==> config.mk <==
export PLATFORM = ihp-sg13g2
export DESIGN_NAME = input_port_ctrl
export DESIGN_NICKNAME = d
export VERILOG_FILES = /design/src/rtl/input_port_ctrl.sv
export SDC_FILE = /design/constraint.sdc
export NUM_CORES = 1
export LEC_CHECK = 0
export ABC_AREA = 0
export BUFFER_PORTS_ARGS = -buffer_cell sg13g2_buf_2
export CAP_MARGIN = 10
export CORE_ASPECT_RATIO = 0.6
export CORE_MARGIN = 22
export CORE_UTILIZATION = 40
export DETAILED_ROUTE_END_ITERATION = 8
export SYNTH_ARGS = -nofsm -noshare
export SYNTH_HDL_FRONTEND = slang
export SYNTH_SLANG_ARGS = --single-unit
==> constraint.sdc <==
create_clock -name clk -period 2.55 [get_ports clk]
set_input_delay 0.765 -clock clk [delete_from_list [all_inputs] [get_ports clk]]
set_output_delay 0.765 -clock clk [all_outputs]
set_load 0.005 [all_outputs]
==> src/rtl/input_port_ctrl.sv <==
// Switch/button input port: 2-FF syncs, debounced "enter" key, capture into a holding register for the CPU.
// Latency: capture on edge DEBOUNCE_CYCLES+2 after key_n is first sampled low; outputs are registered.
// Backpressure: none; a capture over an unread byte overwrites it and sets the sticky overrun flag.
module input_port_ctrl #(
  parameter int DEBOUNCE_CYCLES = 1000000,
  parameter int CNT_W           = 20
) (
  input  logic       clk,
  input  logic       rst,
  input  logic [7:0] sw,
  input  logic       key_n,
  input  logic       rd,
  output logic [7:0] data,
  output logic       valid,
  output logic       overrun,
  output logic       press
);

  typedef enum logic [1:0] {IDLE, WAIT_PRESS, PRESSED, WAIT_RELEASE} state_t;

  localparam logic [CNT_W-1:0] CNT_MAX = CNT_W'(DEBOUNCE_CYCLES);
  localparam logic [CNT_W-1:0] CNT_ONE = CNT_W'(1);

  logic       key_m_q, key_m_d, key_s_q, key_s_d;
  logic [7:0] sw_m_q, sw_m_d, sw_s_q, sw_s_d;
  state_t     state_q, state_d;
  logic [CNT_W-1:0] cnt_q, cnt_d;
  logic [7:0] data_q, data_d;
  logic       valid_q, valid_d;
  logic       overrun_q, overrun_d;
  logic       press_q, press_d;
  logic       capture;

  // Two-stage synchronizers: nothing downstream ever looks at the raw pins.
  always_comb begin
    key_m_d = key_n;
    key_s_d = key_m_q;
    sw_m_d  = sw;
    sw_s_d  = sw_m_q;
  end

  // Debounce FSM: a level must hold for the full window before it is accepted.
  always_comb begin
    state_d = state_q;
    cnt_d   = cnt_q;
    capture = 1'b0;
    case (state_q)
      IDLE: begin
        if (!key_s_q) begin
          state_d = WAIT_PRESS;
          cnt_d   = CNT_ONE;
        end
      end
      WAIT_PRESS: begin
        if (key_s_q) begin
          state_d = IDLE;
          cnt_d   = '0;
        end else if (cnt_q == CNT_MAX) begin
          state_d = PRESSED;
          capture = 1'b1;
        end else begin
          cnt_d = cnt_q + CNT_ONE;
        end
      end
      PRESSED: begin
        if (key_s_q) begin
          state_d = WAIT_RELEASE;
          cnt_d   = CNT_ONE;
        end
      end
      WAIT_RELEASE: begin
        // Bounce back low during release is the same press: no new capture.
        if (!key_s_q) begin
          state_d = PRESSED;
        end else if (cnt_q == CNT_MAX) begin
          state_d = IDLE;
          cnt_d   = '0;
        end else begin
          cnt_d = cnt_q + CNT_ONE;
        end
      end
      default: begin
        state_d = IDLE;
        cnt_d   = '0;
      end
    endcase
  end

  // Holding register, valid/overrun bookkeeping and the one-cycle press pulse.
  always_comb begin
    data_d    = data_q;
    valid_d   = valid_q;
    overrun_d = overrun_q;
    press_d   = capture;
    if (capture) begin
      data_d  = sw_s_q;
      valid_d = 1'b1;
      // A coincident read consumed the old byte, so only an unread one counts as lost.
      if (valid_q && !rd) begin
        overrun_d = 1'b1;
      end
    end else if (rd && valid_q) begin
      valid_d   = 1'b0;
      overrun_d = 1'b0;
    end
  end

  // State registers with asynchronous active-low reset.
  always_ff @(posedge clk or negedge rst) begin
    if (!rst) begin
      key_m_q   <= 1'b1;
      key_s_q   <= 1'b1;
      sw_m_q    <= 8'h00;
      sw_s_q    <= 8'h00;
      state_q   <= IDLE;
      cnt_q     <= '0;
      data_q    <= 8'h00;
      valid_q   <= 1'b0;
      overrun_q <= 1'b0;
      press_q   <= 1'b0;
    end else begin
      key_m_q   <= key_m_d;
      key_s_q   <= key_s_d;
      sw_m_q    <= sw_m_d;
      sw_s_q    <= sw_s_d;
      state_q   <= state_d;
      cnt_q     <= cnt_d;
      data_q    <= data_d;
      valid_q   <= valid_d;
      overrun_q <= overrun_d;
      press_q   <= press_d;
    end
  end

  assign data    = data_q;
  assign valid   = valid_q;
  assign overrun = overrun_q;
  assign press   = press_q;

endmodule

==> ihp-sg13g2_excerpts/config.mk <==
# Excerpt of ihp-sg13g2/config.mk
# A value set with ?= is a default, which the design's own settings replace.
export DONT_USE_CELLS += \
sg13g2_lgcp_1 \
sg13g2_sighold \
sg13g2_slgcp_1 \
sg13g2_dfrbp_2
export MIN_ROUTING_LAYER    ?= Metal2
export MAX_ROUTING_LAYER    ?= Metal5
==> ihp-sg13g2_excerpts/tech.lef <==
# Excerpt of ihp-sg13g2/lef/sg13g2_tech.lef
LAYER Metal1
  TYPE ROUTING ;
  DIRECTION HORIZONTAL ;
  PITCH 0.42 ;
  WIDTH 0.16 ;
END Metal1
LAYER Metal2
  TYPE ROUTING ;
  DIRECTION VERTICAL ;
  PITCH 0.48 ;
  WIDTH 0.20 ;
END Metal2
LAYER Metal3
  TYPE ROUTING ;
  DIRECTION HORIZONTAL ;
  PITCH 0.42 ;
  WIDTH 0.20 ;
END Metal3
LAYER Metal4
  TYPE ROUTING ;
  DIRECTION VERTICAL ;
  PITCH 0.48 ;
  WIDTH 0.20 ;
END Metal4
LAYER Metal5
  TYPE ROUTING ;
  DIRECTION HORIZONTAL ;
  PITCH 0.42 ;
  WIDTH 0.20 ;
END Metal5
# Excerpt of ihp-sg13g2/lef/sg13g2_stdcell.lef
SITE CoreSite
  CLASS CORE ;
  SIZE 0.48 BY 3.78 ;
END CoreSite
==> ihp-sg13g2_excerpts/setRC.tcl <==
# Excerpt of ihp-sg13g2/setRC.tcl
# Resistance in kohm and capacitance in pF, per um of wire. Final timing uses extracted values instead.
set_layer_rc -layer Metal2 -resistance 2.53519E-03 -capacitance 1.69121E-04
set_layer_rc -layer Metal3 -resistance 1.54329E-03 -capacitance 1.82832E-04
set_layer_rc -layer Metal4 -resistance 6.31424E-04 -capacitance 1.66454E-04
set_layer_rc -layer Metal5 -resistance 6.84051E-04 -capacitance 8.57431E-05
set_wire_rc -signal -resistance 2.07259E-03 -capacitance 1.73072E-04
set_wire_rc -clock -resistance 2.48603E-03 -capacitance 1.44812E-04
==> ihp-sg13g2_excerpts/cells.lib <==
/* Parts of the Liberty data used for synthesis and timing (excerpt, values as in the source).
   Cells: for some kinds of gate, the type with the most instances after synthesis of the first run.
   It also covers part of the worst setup path after layout of the first run. Delay tables are given
   for some arcs of that path. Everything else is left out. */
/* ihp-sg13g2/lib/sg13g2_stdcell_typ_1p20V_25C.lib */
library (sg13g2_stdcell_typ_1p20V_25C) {
  delay_model : table_lookup;
  capacitive_load_unit (1,pf);
  leakage_power_unit : "1pW";
  time_unit : "1ns";
  voltage_unit : "1V";
  nom_temperature : 25;
  nom_voltage : 1.2;
  operating_conditions (sg13g2_stdcell_typ_1p20V_25C) {
    process : 1;
    temperature : 25;
    voltage : 1.2;
  }
  lu_table_template (TIMING_DELAY_7x7ds1) {
    variable_1 : input_net_transition;
    variable_2 : total_output_net_capacitance;
  }
  cell (sg13g2_a21oi_1) {
    area : 9.072;
    cell_leakage_power : 114.477;
    pin (Y) {
      direction : "output";
      function : "!((A1*A2)+B1)";
    }
    pin (A1) {
      direction : "input";
      capacitance : 0.00301392;
    }
    pin (A2) {
      direction : "input";
      capacitance : 0.00304949;
    }
    pin (B1) {
      direction : "input";
      capacitance : 0.00287829;
    }
  }
  cell (sg13g2_buf_1) {
    area : 7.2576;
    pin (X) {
      direction : "output";
      function : "A";
      timing () {
        related_pin : "A";
        timing_sense : positive_unate;
        timing_type : combinational;
        cell_rise (TIMING_DELAY_7x7ds1) {
          index_1 ("0.0186, 0.0966, 0.174, 0.3294, 0.6408, 1.263, 2.5074");
          index_2 ("0.001, 0.0234, 0.039, 0.0648, 0.108, 0.18, 0.3");
          values ( \
            "0.0497009, 0.115315, 0.158891, 0.230819, 0.350969, 0.551218, 0.884669", \
            "0.0829743, 0.149228, 0.192875, 0.26469, 0.385024, 0.585176, 0.91895", \
            "0.103788, 0.170779, 0.214343, 0.286279, 0.406452, 0.606907, 0.940268", \
            "0.132908, 0.202704, 0.246186, 0.317797, 0.437829, 0.63809, 0.971759", \
            "0.172056, 0.249008, 0.292117, 0.363637, 0.483223, 0.683356, 1.01661", \
            "0.224761, 0.315172, 0.358203, 0.429152, 0.5489, 0.747993, 1.08054", \
            "0.295565, 0.406667, 0.45348, 0.525325, 0.64542, 0.845755, 1.1786" \
          );
        }
      }
    }
    pin (A) {
      direction : "input";
      capacitance : 0.00226339;
    }
  }
  cell (sg13g2_dfrbpq_1) {
    area : 48.9888;
    cell_leakage_power : 510.516;
    pin (Q) {
      direction : "output";
      function : "IQ";
    }
    pin (CLK) {
      direction : "input";
      capacitance : 0.00276968;
    }
    pin (D) {
      direction : "input";
      capacitance : 0.00141962;
    }
    pin (RESET_B) {
      direction : "input";
      capacitance : 0.00508666;
    }
    ff (IQ,IQN) {
      clear : "RESET_B'";
      clocked_on : "CLK";
      next_state : "D";
    }
  }
  cell (sg13g2_mux2_1) {
    area : 18.144;
    cell_leakage_power : 246.339;
    pin (X) {
      direction : "output";
      function : "(!S*A0)+(S*A1)";
    }
    pin (A0) {
      direction : "input";
      capacitance : 0.00278055;
    }
    pin (A1) {
      direction : "input";
      capacitance : 0.00288461;
    }
    pin (S) {
      direction : "input";
      capacitance : 0.00505031;
    }
  }
  cell (sg13g2_nand4_1) {
    area : 10.8864;
    pin (Y) {
      direction : "output";
      function : "!(A*B*C*D)";
      timing () {
        related_pin : "D";
        timing_sense : negative_unate;
        timing_type : combinational;
        cell_fall (TIMING_DELAY_7x7ds1) {
          index_1 ("0.0186, 0.0966, 0.174, 0.3294, 0.6408, 1.263, 2.5074");
          index_2 ("0.001, 0.0234, 0.039, 0.0648, 0.108, 0.18, 0.3");
          values ( \
            "0.0829563, 0.26089, 0.383439, 0.585524, 0.924268, 1.4886, 2.429", \
            "0.108794, 0.289985, 0.412895, 0.615797, 0.954387, 1.51909, 2.45905", \
            "0.1265, 0.313436, 0.436884, 0.639755, 0.978807, 1.54337, 2.48389", \
            "0.15249, 0.354015, 0.480567, 0.684932, 1.02435, 1.58912, 2.53059", \
            "0.187634, 0.422377, 0.557601, 0.77073, 1.11463, 1.68012, 2.62139", \
            "0.228723, 0.531543, 0.685669, 0.918641, 1.28188, 1.86062, 2.80524", \
            "0.284925, 0.693449, 0.885356, 1.15815, 1.56272, 2.18255, 3.1595" \
          );
        }
      }
    }
    pin (A) {
      direction : "input";
      capacitance : 0.00287103;
    }
    pin (B) {
      direction : "input";
      capacitance : 0.00301034;
    }
    pin (C) {
      direction : "input";
      capacitance : 0.00302907;
    }
    pin (D) {
      direction : "input";
      capacitance : 0.00299934;
    }
  }
  cell (sg13g2_nor4_2) {
    area : 21.7728;
    pin (Y) {
      direction : "output";
      function : "!(A+B+C+D)";
      timing () {
        related_pin : "A";
        timing_sense : negative_unate;
        timing_type : combinational;
        cell_rise (TIMING_DELAY_7x7ds1) {
          index_1 ("0.0186, 0.0966, 0.174, 0.3294, 0.6408, 1.263, 2.5074");
          index_2 ("0.001, 0.0468, 0.078, 0.1296, 0.216, 0.36, 0.6");
          values ( \
            "0.111204, 0.386114, 0.570494, 0.875226, 1.38517, 2.23498, 3.65122", \
            "0.13666, 0.41212, 0.597162, 0.9026, 1.41326, 2.26325, 3.67965", \
            "0.153314, 0.431654, 0.616906, 0.92241, 1.43355, 2.28362, 3.69974", \
            "0.175937, 0.465974, 0.651832, 0.95763, 1.47227, 2.31937, 3.73643", \
            "0.202236, 0.523651, 0.715443, 1.02435, 1.53574, 2.3867, 3.80406", \
            "0.226634, 0.61119, 0.819002, 1.14323, 1.66535, 2.51877, 3.93516", \
            "0.251214, 0.738489, 0.981652, 1.3404, 1.89618, 2.77534, 4.20275" \
          );
        }
      }
    }
    pin (A) {
      direction : "input";
      capacitance : 0.00575888;
    }
    pin (B) {
      direction : "input";
      capacitance : 0.00571716;
    }
    pin (C) {
      direction : "input";
      capacitance : 0.00567206;
    }
    pin (D) {
      direction : "input";
      capacitance : 0.00553397;
    }
  }
  cell (sg13g2_o21ai_1) {
    area : 9.072;
    cell_leakage_power : 126.64;
    pin (Y) {
      direction : "output";
      function : "!((A1+A2)*B1)";
    }
    pin (A1) {
      direction : "input";
      capacitance : 0.00337155;
    }
    pin (A2) {
      direction : "input";
      capacitance : 0.0033406;
    }
    pin (B1) {
      direction : "input";
      capacitance : 0.00320963;
    }
  }
}
## The excerpt's cells in the synthesized netlist of the first run

Instances and area:

| cell | count | total area (sq um) |
|---|---|---|
| dfrbpq_1 | 51 | 2498.4 |
| o21ai_1 | 32 | 290.3 |
| mux2_1 | 11 | 199.6 |
| a21oi_1 | 10 | 90.7 |
| nand4_1 | 4 | 43.5 |
| buf_1 | 3 | 21.8 |
| nor4_2 | 2 | 43.5 |
| types not in the excerpt (22) | 91 | 930.7 |
| all cells | 204 | 4118.6 |

## Slew, load and delay along the final worst setup path of the first run

With extracted wires. A load is pins plus wire; the timer also models wire resistance, so a delay can differ from the table's value at that load.

- Path type: register to register
- Clock arrival at the launching flip-flop: 0.2278 ns

Arcs:

| cell | timing arc | transitions | input wire delay (ns) | input slew (ns) | fanout | load capacitance (pF) | cell delay (ns) | arrival at the output (ns) |
|---|---|---|---|---|---|---|---|---|
| dfrbpq_1 | CLK to Q | rise to rise | 0.0000 | 0.0520 | 7 | 0.0345 | 0.2684 | 0.4962 |
| nand2b_1 | B to Y | rise to fall | 0.0004 | 0.1451 | 1 | 0.0061 | 0.0968 | 0.5935 |
| nor4_2 | A to Y | fall to rise | 0.0000 | 0.0605 | 2 | 0.0117 | 0.1890 | 0.7825 |
| nand4_1 | D to Y | rise to fall | 0.0002 | 0.1559 | 2 | 0.0101 | 0.1975 | 0.9802 |
| a22oi_1 | A1 to Y | fall to rise | 0.0001 | 0.1663 | 5 | 0.0284 | 0.2728 | 1.2531 |
| buf_1 | A to X | rise to rise | 0.0004 | 0.2655 | 6 | 0.0330 | 0.2158 | 1.4693 |
| or2_1 | B to X | rise to rise | 0.0009 | 0.1410 | 1 | 0.0042 | 0.1081 | 1.5782 |
| o21ai_1 | A2 to Y | rise to fall | 0.0000 | 0.0312 | 1 | 0.0018 | 0.0467 | 1.6250 |

- Arrival time: 1.6250 ns
- Required time: 2.6611 ns
- Slack: 1.0361 ns

==> impl_results.md, run 1 <==
- Status: completed
- DPL Wire Length: approximately 4.7 mm
- Largest net degree at the start of global routing: 9
- Compound-cell area share of the yosys netlist: 10.7%
- Routed len/inst: 25.3 µm
- R2r setup slk: ~1.0 ns
- Initial antenna violation count: 0
- Max_cap viols: 0
- Via density: 6.33
- Initial DRC Count: 74
- Die H: between 100 and 150 µm
- CTS Hold Bufs: 0
- Synth warn: 1
- Final Power: 1.44 mW
- DRC Markers: 0
- RSZ-0062 raised after global routing: no
- Synthesized Nets: roughly 220
- Setup TNS: 0 ns
- CTS tree: done
- Gpl congestion: around 0.48
- Count of antenna-violating nets left after detailed routing: 0
- Reg clk slew, reported paths: about 0.05 ns
- Slew @ Worst Pin: around 0.38 ns
- Final Critical Period: approximately 1.5 ns
- Hold_sp: sw_m_q[0]$_DFF_PN0_
- Synth cell types: 29
- Placed Instance Area: 4300 µm²
- Startpoint types: flop
- Tap Cells: 0
- Reg2reg end: cnt_q[13]$_DFFE_PN0P_
- Vias: between 1500 and 2000
- Ant. Diodes: 0
- Post-layout util: a little under half
- Kind of critical path: flop to flop
- Vias in the first global route: ~1700
- Critical path data required time: 2.66 ns
- Max-fanout violation count: 0
- Crit path DAT: ~1.6 ns
- Bufs on Longest Clock Path: 2
- Syn Area/Cell: around 20 µm²
- First-pass GRT wire length: between 10 and 15 mm
- Static Leak: about 360 nW
- Crit. End Element: flop
- Reg2Reg Launch Point: cnt_q[9]$_DFFE_PN0P_
- Power share of the combinational group: a little over 3%
- Max H-tree Level: 3
- Syn Inst Count: between 200 and 250
- Largest family of logic cells by synthesized area: simple AND/OR/NAND/NOR gates
- Synthesized flop and latch total: between 50 and 60
- GRT Residual Overflow: 0
- Post-synthesis xor/xnor area fraction: 0%
- Mapped cell area: between 4000 and 5000 µm²
- Max_slew headroom: between 80% and 90%
- Clock sinks: between 50 and 60
- Area grow syn2layout: 8.33%
- Post-route cell area: 4460 µm²
- Gr usage total: around 4.1%
- Post-CTS setup buffers: 0
- Total Routed Length: about 6.3 mm
- Power share of the sequential group: approximately three quarters
- Worst skew pair latency: 0.23 ns
- IO Port Bufs: 22
- Hold depth: 0
- Post-route clock period utilization: 59.4%
- Share of layout cells above drive strength 1: ~16%
- Reg2Reg Depth: 7
- Net Sw Frac: 14.3%
- CTS buffer count: 9
- Clock share of power: a little over a fifth
- Die area: approximately 21000 µm²
- Worst hold path class: flop to flop
- Final setup violating endpoints: 0
- First-pass detailed-route iteration total: 5
- IO Pins: 23
- Area fraction in and, or, nand and nor cells after synthesis: 20.0%
- F_max: approximately 0.66 GHz
- Root buffer cell: buf_4
- Row cnt: 20
- Starting Density: between 40% and 50%
- Pwr dens: ~320 nW/µm²
- Final nets: ~260
- Pint: between 1 and 1.5 mW
- Clock Skews: 0.00666 ns
- Die X: roughly 180 µm
- Mux share of post-synthesis cell area: just under 5%
- Cts repair resizes: 0
- Psw: between 0.2 and 0.25 mW
- Max rail drop VDD: 4.05 mV
- Critical path fanouts, max: 7
- Final Max Slew Viols: 0
- Hold Path End: sw_s_q[0]$_DFF_PN0_
- Core box area: between 9000 and 10000 µm²
- Final Hold Fails: 0
- Sequential-to-total area share from yosys stat: about three fifths
## cell usage after synthesis (all sizes together)
cell type  count  area share (%)
a21o           2            0.66
a21oi         10             2.2
a22oi          3            0.79
and2           7             1.5
and3           6             1.9
and4           6             2.2
buf            7             2.8
dfrbpq        51              61
inv            7            0.93
mux2          11             4.8
nand2         11             2.0
nand2b        10             2.2
nand3          7             1.5
nand3b         5             1.5
nand4          4             1.1
nor2           9             1.7
nor2b          3            0.66
nor3           2            0.44
nor4           5             1.9
o21ai         32             7.0
or2            5             1.1
or4            1            0.40
## layout make-up
cell class / count / area [µm²]
clock buffers: 9 / 131
clock inverters: 5 / 27.2
fillers: 579 / 5410
inverters: 7 / 38.1
multi-input cells: 139 / 1470
flip-flops and latches: 51 / 2500
repair buffers: 36 / 301
## metal layers
metal	share of wire, %	wire, µm	up-vias	GRT usage, %
Metal4	0.69	43	0	0
Metal3	52	3250	13	7.94
Metal1	-	-	848	-
Metal5	0	0	-	0
Metal2	47	2960	703	8.44
## worst max-delay path: stages, from the launching register on
cell,delay [ns]
dfrbpq_1,0.27
nand2b_1,0.10
nor4_2,0.19
nand4_1,0.20
a22oi_1,0.27
buf_1,0.22
or2_1,0.11
o21ai_1,0.05
## worst max path at each step
| stage | cells past startpoint | to | startpoint | slack (ns) |
|---|---|---|---|---|
| CTS | 6 | data[1]$_DFFE_PN0P_ | cnt_q[9]$_DFFE_PN0P_ | 1.04 |
| global placement | 3 | cnt_q[12]$_DFFE_PN0P_ | rst | 1.03 |
| detailed placement | 3 | cnt_q[13]$_DFFE_PN0P_ | rst | 1.01 |
| floorplan | 7 | data[0]$_DFFE_PN0P_ | cnt_q[0]$_DFFE_PN0P_ | 1.28 |
| global route | 7 | cnt_q[13]$_DFFE_PN0P_ | cnt_q[9]$_DFFE_PN0P_ | 0.90 |
| finish | 7 | cnt_q[13]$_DFFE_PN0P_ | cnt_q[9]$_DFFE_PN0P_ | 1.04 |
## sequential cells by signal, summed over array words and instances (netlist names)
name and count:
key_m_q 1, key_s_q 1, sw_m_q 8, overrun 1, sw_s_q 8, state_q 2, valid 1, press 1
cnt_q 20, data 8
## cell families after synthesis
family,after synthesis
and+or+nand+nor,81
DFF,51
AOI/OAI and AO/OA,47
buffers and inverters,14
muxes,11
## power by group through the flow
stage                     Combinational (mW)  Sequential (mW)  Clock (mW)
final                                 0.0454             1.09       0.306
after global routing                  0.0506             1.09       0.342
after CTS                             0.0458             1.09       0.318
after detailed placement              0.0454             1.11           0
after global placement                0.0451             1.11           0
after floorplan                       0.0233             1.11           0
## per-stage QoR
step / setup slack (ns) / instances / hold slack (ns)
3_3_place_gp: 1.03 / 233 / 0.184
5_1_grt: 0.898 / 247 / 0.200
4_1_cts: 1.04 / 247 / 0.197
3_5_place_dp: 1.01 / 233 / 0.184
6_report: 1.04 / 247 / 0.197
2_1_floorplan: 1.28 / 204 / 0.184
## placed cells by master, fill, tap and decap left out, types with 2 or more instances in the layout
cell type,instances
a21oi_1,10
a22oi_1,3
and2_1,7
and3_1,4
and3_2,2
and4_1,5
buf_1,14
buf_2,22
buf_4,9
dfrbpq_1,51
inv_1,12
mux2_1,11
nand2_1,10
nand2b_1,10
nand3_1,7
nand3b_1,5
nand4_1,4
nor2_1,8
nor2b_1,3
nor3_1,2
nor4_1,3
nor4_2,2
o21ai_1,32
or2_1,5
(Power assumes the default switching activity.)
==> inputs of run 2 (changes only) <==
Settings changed: ABC_AREA 0 to 1.
Clock period 2.55 ns to 1.34 ns, I/O delays scaled along.
==> impl_results.md, run 2 <==
- Hold Path End: sw_s_q[1]$_DFF_PN0_
- DR top layer: Metal4
- Pwr dens: 541 nW/µm² (+67%)
- Vias in the first global route: 1918 (+13%)
- Critical path data required time: 1.45 ns (-1.21 ns)
- Gpl congestion: 0.486 (+1.4%)
- Total Routed Length: 7.29 mm (+17%)
- Max_slew headroom: 90.0% (+5.2 points)
- F_max: 0.606 GHz (-8.3%)
- Metal3 WL: 3.54 mm (+8.7%)
- DRC Markers: 0 (unchanged)
- First-pass GRT wire length: 11.5 mm (+13%)
- Placed cell count: 283 (+21%)
- Tap Cells: 0 (unchanged)
- Die H: 120 µm (-2.1%)
- Cell taking the most area after synthesis: dfrbpq_1
- Largest net degree at the start of global routing: 9 (unchanged)
- Final Critical Period: 1.65 ns (+0.137 ns)
- Final Max Slew Viols: 0 (unchanged)
- Vias: 1753 (+12%)
- Root buffer cell: buf_4
- Crit path DAT: 1.77 ns (+0.15 ns)
- Initial DRC Count: 101 (+36%)
- WP buf/inv: 1 (unchanged)
- Slowest stage delay, CP: 0.20 ns (-0.07 ns)
- Most frequent cells in the layout: 60 x buf_1, 45 x dfrbpq_1, 34 x buf_2, 32 x inv_1, 15 x nand2_1
- Via density: 5.48 (-13%)
- IO Port Bufs: 22 (unchanged)
- RSZ-0062 raised after global routing: yes
- Hold_sp: sw_m_q[1]$_DFF_PN0_
- Most common cell after layout, fill and taps aside: buf_1
- Syn Inst Count: 206 (+0.98%)
- Synth cell types: 20 (-31%)
- Slowest CP cell: dfrbpq_2
- Mapped cell area: 3850 µm² (-6.6%)
- Reg with most FFs: cnt_q
- DPL Wire Length: 5.08 mm (+7.3%)
- Final Hold Fails: 0 (unchanged)
- Bufs on Longest Clock Path: 2 (unchanged)
- Kind of critical path: flop to flop
- Synthesized Nets: 218 (+0.93%)
- Reg2Reg Launch Point: cnt_q[0]$_DFFE_PN0P_
- R2r setup slk: -0.31 ns (-1.35 ns)
- Share of layout cells above drive strength 1: 32.2% (+16 points)
- Reg clk slew, reported paths: 0.05 ns (about the same)
- Sequential-to-total area share from yosys stat: 64.9% (+4.3 points)
- Worst hold path class: flop to flop
- Reg2Reg Depth: 11 (+4)
- Final setup violating endpoints: 28 (+28)
- Count of antenna-violating nets left after detailed routing: 0 (unchanged)
- CTS tree: done
- Cell mode on critical path: nor3_2
- Final nets: 327 (+28%)
- Most common cell in the synthesized netlist: dfrbpq_1
- Max_cap viols: 0 (unchanged)
- Static Leak: 273 nW (-24%)
- Crit. End Element: flop
- Post-route clock period utilization: 123% (+64 points)
- Die X: 171 µm (-2.5%)
- Synth warn: 1 (unchanged)
- Worst Slack Setup Final: -0.311 ns (-1.35 ns)
- Ant. Diodes: 0 (unchanged)
- Worst skew pair latency: 0.24 ns (about the same)
- Initial antenna violation count: 0 (unchanged)
- Post-synth top cells: 51 x dfrbpq_1, 35 x inv_1, 21 x nand2_1
- Post-layout util: 57.0% (+12 points)
- Gr usage total: 5.09% (+1.0 points)
- Max H-tree Level: 3 (unchanged)
- Status: complete, but fails checks
- Synthesized flop and latch total: 51 (unchanged)
- Slew @ Worst Pin: 0.250 ns (-0.130 ns)
- Hold depth: 0 (unchanged)
- Max-fanout violation count: 0 (unchanged)
- Synth Flop Type: dfrbpq_1
- Metal2 wire length: 3.67 mm (+24%)
- CP Launch Point: cnt_q[0]$_DFFE_PN0P_
- CTS buffer count: 9 (unchanged)
- Core box area: 9070 µm² (-8.1%)
- Startpoint types: flop
- Starting Density: 42.4% (+0.72 points)
- Metal4 routed WL: 81 µm (+88%)
- CTS Hold Bufs: 0 (unchanged)
- Delay-heaviest family, CP: simple AND/OR/NAND/NOR gates
- GRT Residual Overflow: 0 (unchanged)
- Area grow syn2layout: 34.2%
- Reg2reg end: cnt_q[18]$_DFFE_PN0P_
- Fin cells: 320 (+30%)
- Die area: 20500 µm² (-4.6%)
- Row cnt: 19 (-5.0%)
- Routed len/inst: 22.8 µm (-10%)
- Largest register FFs: 20 (unchanged)
- Top post-synthesis cells by area: dfrbpq_1 65%, inv_1 5.0%, nand2_1 4.0%
- Failing checks: negative setup slack
- IO Pins: 23 (unchanged)
- Clock Skews: 0.00727 ns (+0.000614 ns)
- WP depth: 11 (+4)
- Clock sinks: 51 (unchanged)
- Critical path fanouts, max: 4 (-3)
- Max rail drop VDD: 11.0 mV (+170%)
- Worst path cell trace: nand2_2, nor3_2, nand4_1, nor3_2, nand3_1, nor3_2, nand4_1, nor3_2, buf_1, a21oi_2, a21oi_2
- First-pass detailed-route iteration total: 4 (-1)
- Yosys top cell area share: 64.9% (+4.3 points)
- Syn Area/Cell: 18.7 µm² (-7.5%)
==> run 2: stage by stage <==
stage | power, mW | worst slack, ns | cell area [µm²] | TNS, ns | hold WS, ns
2_1_floorplan | 2.14 | -0.227 | 3920 | -0.720 | 0.184
3_3_place_gp | 2.19 | -0.138 | 4520 | -2.25 | 0.184
3_5_place_dp | 2.19 | -0.191 | 4520 | -3.90 | 0.184
4_1_cts | 2.79 | -0.195 | 5000 | -2.00 | 0.192
5_1_grt | 2.87 | -0.459 | 5170 | -5.57 | 0.196
6_report | 2.80 | -0.311 | 5170 | -2.84 | 0.193
==> run 2: final cells by class <==
| class | count | area (µm²) |
|---|---|---|
| clock buffers | 11 | 145 |
| clock inverters | 5 | 27.2 |
| fillers | 489 | 3900 |
| inverters | 36 | 223 |
| multi-input cells | 116 | 1300 |
| flip-flops and latches | 51 | 2510 |
| repair buffers | 101 | 963 |
==> run 2: where the power goes <==
part	switching, mW	total (mW)	internal, mW
combinational	0.0688	0.117	0.0486
sequential	0.00644	2.07	2.07
clock	0.330	0.606	0.275
total	0.406	2.80	2.39
==> run 2: cells by family (layout without fill, tap and decap cells) <==
kind of cell,count (synthesis),after routing,share of synthesized area [%]
buffers and inverters,39,153,5.71
muxes,8,8,3.77
and+or+nand+nor,75,75,17.4
DFF,51,51,64.9
AOI/OAI and AO/OA,33,33,8.15
==> run 2: layer usage <==
layer	GRT usage (%)	vias up
Metal1	-	949
Metal2	11.5	783
Metal3	9.12	21
Metal4	0	0
Metal5	0	-
==> run 2: worst max-delay path by stage <==
stage | slack (ns) | endpoint
2_1_floorplan | -0.23 | cnt_q[19]$_DFFE_PN0P_
3_3_place_gp | -0.14 | cnt_q[19]$_DFFE_PN0P_
3_5_place_dp | -0.19 | cnt_q[19]$_DFFE_PN0P_
4_1_cts | -0.19 | cnt_q[19]$_DFFE_PN0P_
5_1_grt | -0.46 | cnt_q[19]$_DFFE_PN0P_
6_report | -0.31 | cnt_q[18]$_DFFE_PN0P_
==> run 2: timing repair <==
item                                   in CTS  in global routing
pin swaps                                   8                 20
setup buffers                              22                 12
endpoints found under the hold margin       0                  0
gates resized for setup                    27                 32
setup endpoints to repair                  30                 32
==> inputs of run 3 (changes only) <==
Settings changed: PLACE_DENSITY from default to 0.67.
==> impl_results.md, run 3 (synthesis results as in run 2) <==
- First-pass GRT wire length: 11.0 mm (-4.8%)
- IO Pins: 23 (unchanged)
- Crit. End Element: flop
- Worst Slack Setup Final: -0.387 ns (-0.0766 ns)
- Clock share of power: 21.6% (about the same)
- Reg clk slew, reported paths: 0.05 ns (about the same)
- Status: complete, but fails checks
- Final nets: 325 (-0.61%)
- Via density: 5.43 (-0.86%)
- Failing checks: negative setup slack
- Worst hold path class: flop to flop
- DRC Markers: 0 (unchanged)
- Final setup violating endpoints: 30 (+7.1%)
- Post-route cell area: 5020 µm² (-2.8%)
- Slew @ Worst Pin: 0.240 ns (-0.00969 ns)
- Pwr dens: 555 nW/µm² (+2.5%)
- IO Port Bufs: 22 (unchanged)
- DPL Wire Length: 4.82 mm (-5.2%)
- Max H-tree Level: 3 (unchanged)
- Tap Cells: 0 (unchanged)
- Gpl congestion: 0.480 (-1.2%)
- Critical path data required time: 1.45 ns (about the same)
- Largest net degree at the start of global routing: 9 (unchanged)
- Reg2Reg Depth: 14 (+3)
- Root buffer cell: buf_4
- Pint: 2.39 mW (about the same)
- Max_cap viols: 0 (unchanged)
- Initial antenna violation count: 0 (unchanged)
- Vias: 1727 (-1.5%)
- Final Hold Fails: 0 (unchanged)
- Placed Instance Area: 4540 µm² (+0.40%)
- Post-route clock period utilization: 129% (+5.7 points)
- Hold depth: 0 (unchanged)
- Initial DRC Count: 85 (-16%)
- Die X: 171 µm (unchanged)
- Final Critical Period: 1.73 ns (+0.0766 ns)
- Net Sw Frac: 14.3% (-0.24 points)
- Area grow syn2layout: 30.5%
- Max-fanout violation count: 0 (unchanged)
- Die H: 120 µm (unchanged)
- Power share of the combinational group: 4.1% (about the same)
- Power share of the sequential group: 74.4% (+0.3 points)
- Final Power: 2.79 mW (-0.32%)
- Critical path fanouts, max: 2 (-2)
- Die area: 20500 µm² (unchanged)
- Most common cell after layout, fill and taps aside: buf_1
- Routed len/inst: 21.2 µm (-6.9%)
- Largest register FFs: 20 (unchanged)
- Starting Density: 42.4% (unchanged)
- F_max: 0.579 GHz (-4.4%)
- First-pass detailed-route iteration total: 4 (unchanged)
- RSZ-0062 raised after global routing: yes
- Psw: 0.398 mW (-2.0%)
- Kind of critical path: flop to flop
- Gr usage total: 4.80% (-0.29 points)
- Crit path DAT: 1.84 ns (+0.07 ns)
- Count of antenna-violating nets left after detailed routing: 0 (unchanged)
- CTS tree: done
- Core box area: 9070 µm² (unchanged)
- Reg with most FFs: cnt_q
- Ant. Diodes: 0 (unchanged)
- Worst skew pair latency: 0.23 ns (about the same)
- Total Routed Length: 6.74 mm (-7.5%)
- GRT Residual Overflow: 0 (unchanged)
- CTS buffer count: 9 (unchanged)
- CTS Hold Bufs: 0 (unchanged)
- Clock sinks: 51 (unchanged)
- Share of layout cells above drive strength 1: 26.7% (-5.5 points)
- Vias in the first global route: 1858 (-3.1%)
- Static Leak: 282 nW (+3.2%)
- Max rail drop VDD: 4.36 mV (-60%)
- Max_slew headroom: 90.4% (+0.39 points)
- Bufs on Longest Clock Path: 2 (unchanged)
- Final Max Slew Viols: 0 (unchanged)
- Row cnt: 19 (unchanged)
- Clock Skews: 0.00933 ns (+0.00206 ns)
- Startpoint types: flop
- Most frequent cells in the layout: 60 x buf_1, 47 x dfrbpq_1, 37 x inv_1, 33 x buf_2, 16 x nand2_1
## run 3: cell types whose count changed in the layout (fill, tap and decap cells not counted), moves of 2 or more
cell      delta
a21oi_1      +4
inv_4        -2
inv_2        -3
nor2_1       +2
inv_1        +5
dfrbpq_2     -2
buf_4        +2
dfrbpq_1     +2
buf_8        -2
nor2_2       -2
a21oi_2      -4
## run 3: power by group through the flow
stage                     clock [mW]  sequential (mW)  combinational, mW
after detailed placement           0             2.10             0.0921
after floorplan                    0             2.10             0.0361
after CTS                      0.622             2.07              0.107
final                          0.601             2.07              0.114
after global placement             0             2.10             0.0913
after global routing           0.673             2.07              0.124
## run 3: final cells by class
| class | count | area, µm² |
|---|---|---|
| multi-input cells | 116 | 1250 |
| flip-flops and latches | 51 | 2510 |
| clock inverters | 5 | 27.2 |
| inverters | 36 | 207 |
| fillers | 486 | 4040 |
| clock buffers | 11 | 145 |
| repair buffers | 99 | 891 |
## run 3: what timing repair did
| item | CTS | global route |
|---|---|---|
| resized for setup | 21 | 12 |
| setup endpoints to repair | 29 | 32 |
| setup buffers | 7 | 11 |
| pin swaps | 6 | 11 |
## run 3: final timing paths
| check | slack (ns) | end | from |
|---|---|---|---|
| max reg2reg | -0.39 | cnt_q[15]$_DFFE_PN0P_ | cnt_q[0]$_DFFE_PN0P_ |
| min | 0.19 | key_s_q$_DFF_PN1_ | key_m_q$_DFF_PN1_ |
| min reg2reg | 0.19 | key_s_q$_DFF_PN1_ | key_m_q$_DFF_PN1_ |
| max in group asynchronous | 0.56 | data[4]$_DFFE_PN0P_ | rst |
| max | -0.39 | cnt_q[15]$_DFFE_PN0P_ | cnt_q[0]$_DFFE_PN0P_ |
| min in group asynchronous | 0.41 | cnt_q[10]$_DFFE_PN0P_ | rst |
## run 3: through the flow
| step | worst slack [ns] | instances | hold slack [ns] | util, % | TNS (ns) |
|---|---|---|---|---|---|
| after global placement | -0.260 | 286 | 0.184 | 50.1 | -3.19 |
| after floorplan | -0.227 | 206 | 0.184 | - | -0.720 |
| after detailed placement | -0.275 | 286 | 0.184 | 50.1 | -4.29 |
| final | -0.387 | 318 | 0.187 | 55.4 | -5.19 |
| after global routing | -0.473 | 318 | 0.197 | 55.4 | -9.12 |
| after CTS | -0.284 | 309 | 0.189 | 54.0 | -2.31 |
## run 3: metal layers
layer | GRT usage, % | vias up | wire, µm
Metal5 | 0 | - | 0
Metal4 | 0 | 0 | 65
Metal3 | 8.50 | 18 | 3260
Metal2 | 11.0 | 766 | 3410
Metal1 | - | 943 | -
## run 3: worst max-delay path: stages (launching register included)
cell and delay (ns):
dfrbpq_2 0.20, nand2_2 0.06, nor3_2 0.09, nand4_1 0.22, nor3_2 0.13, nand3_1 0.16, nor3_2 0.14, nand4_1 0.11
buf_2 0.12, buf_8 0.08, buf_1 0.07, buf_2 0.08, buf_1 0.06, nand3_1 0.04, o21ai_1 0.05
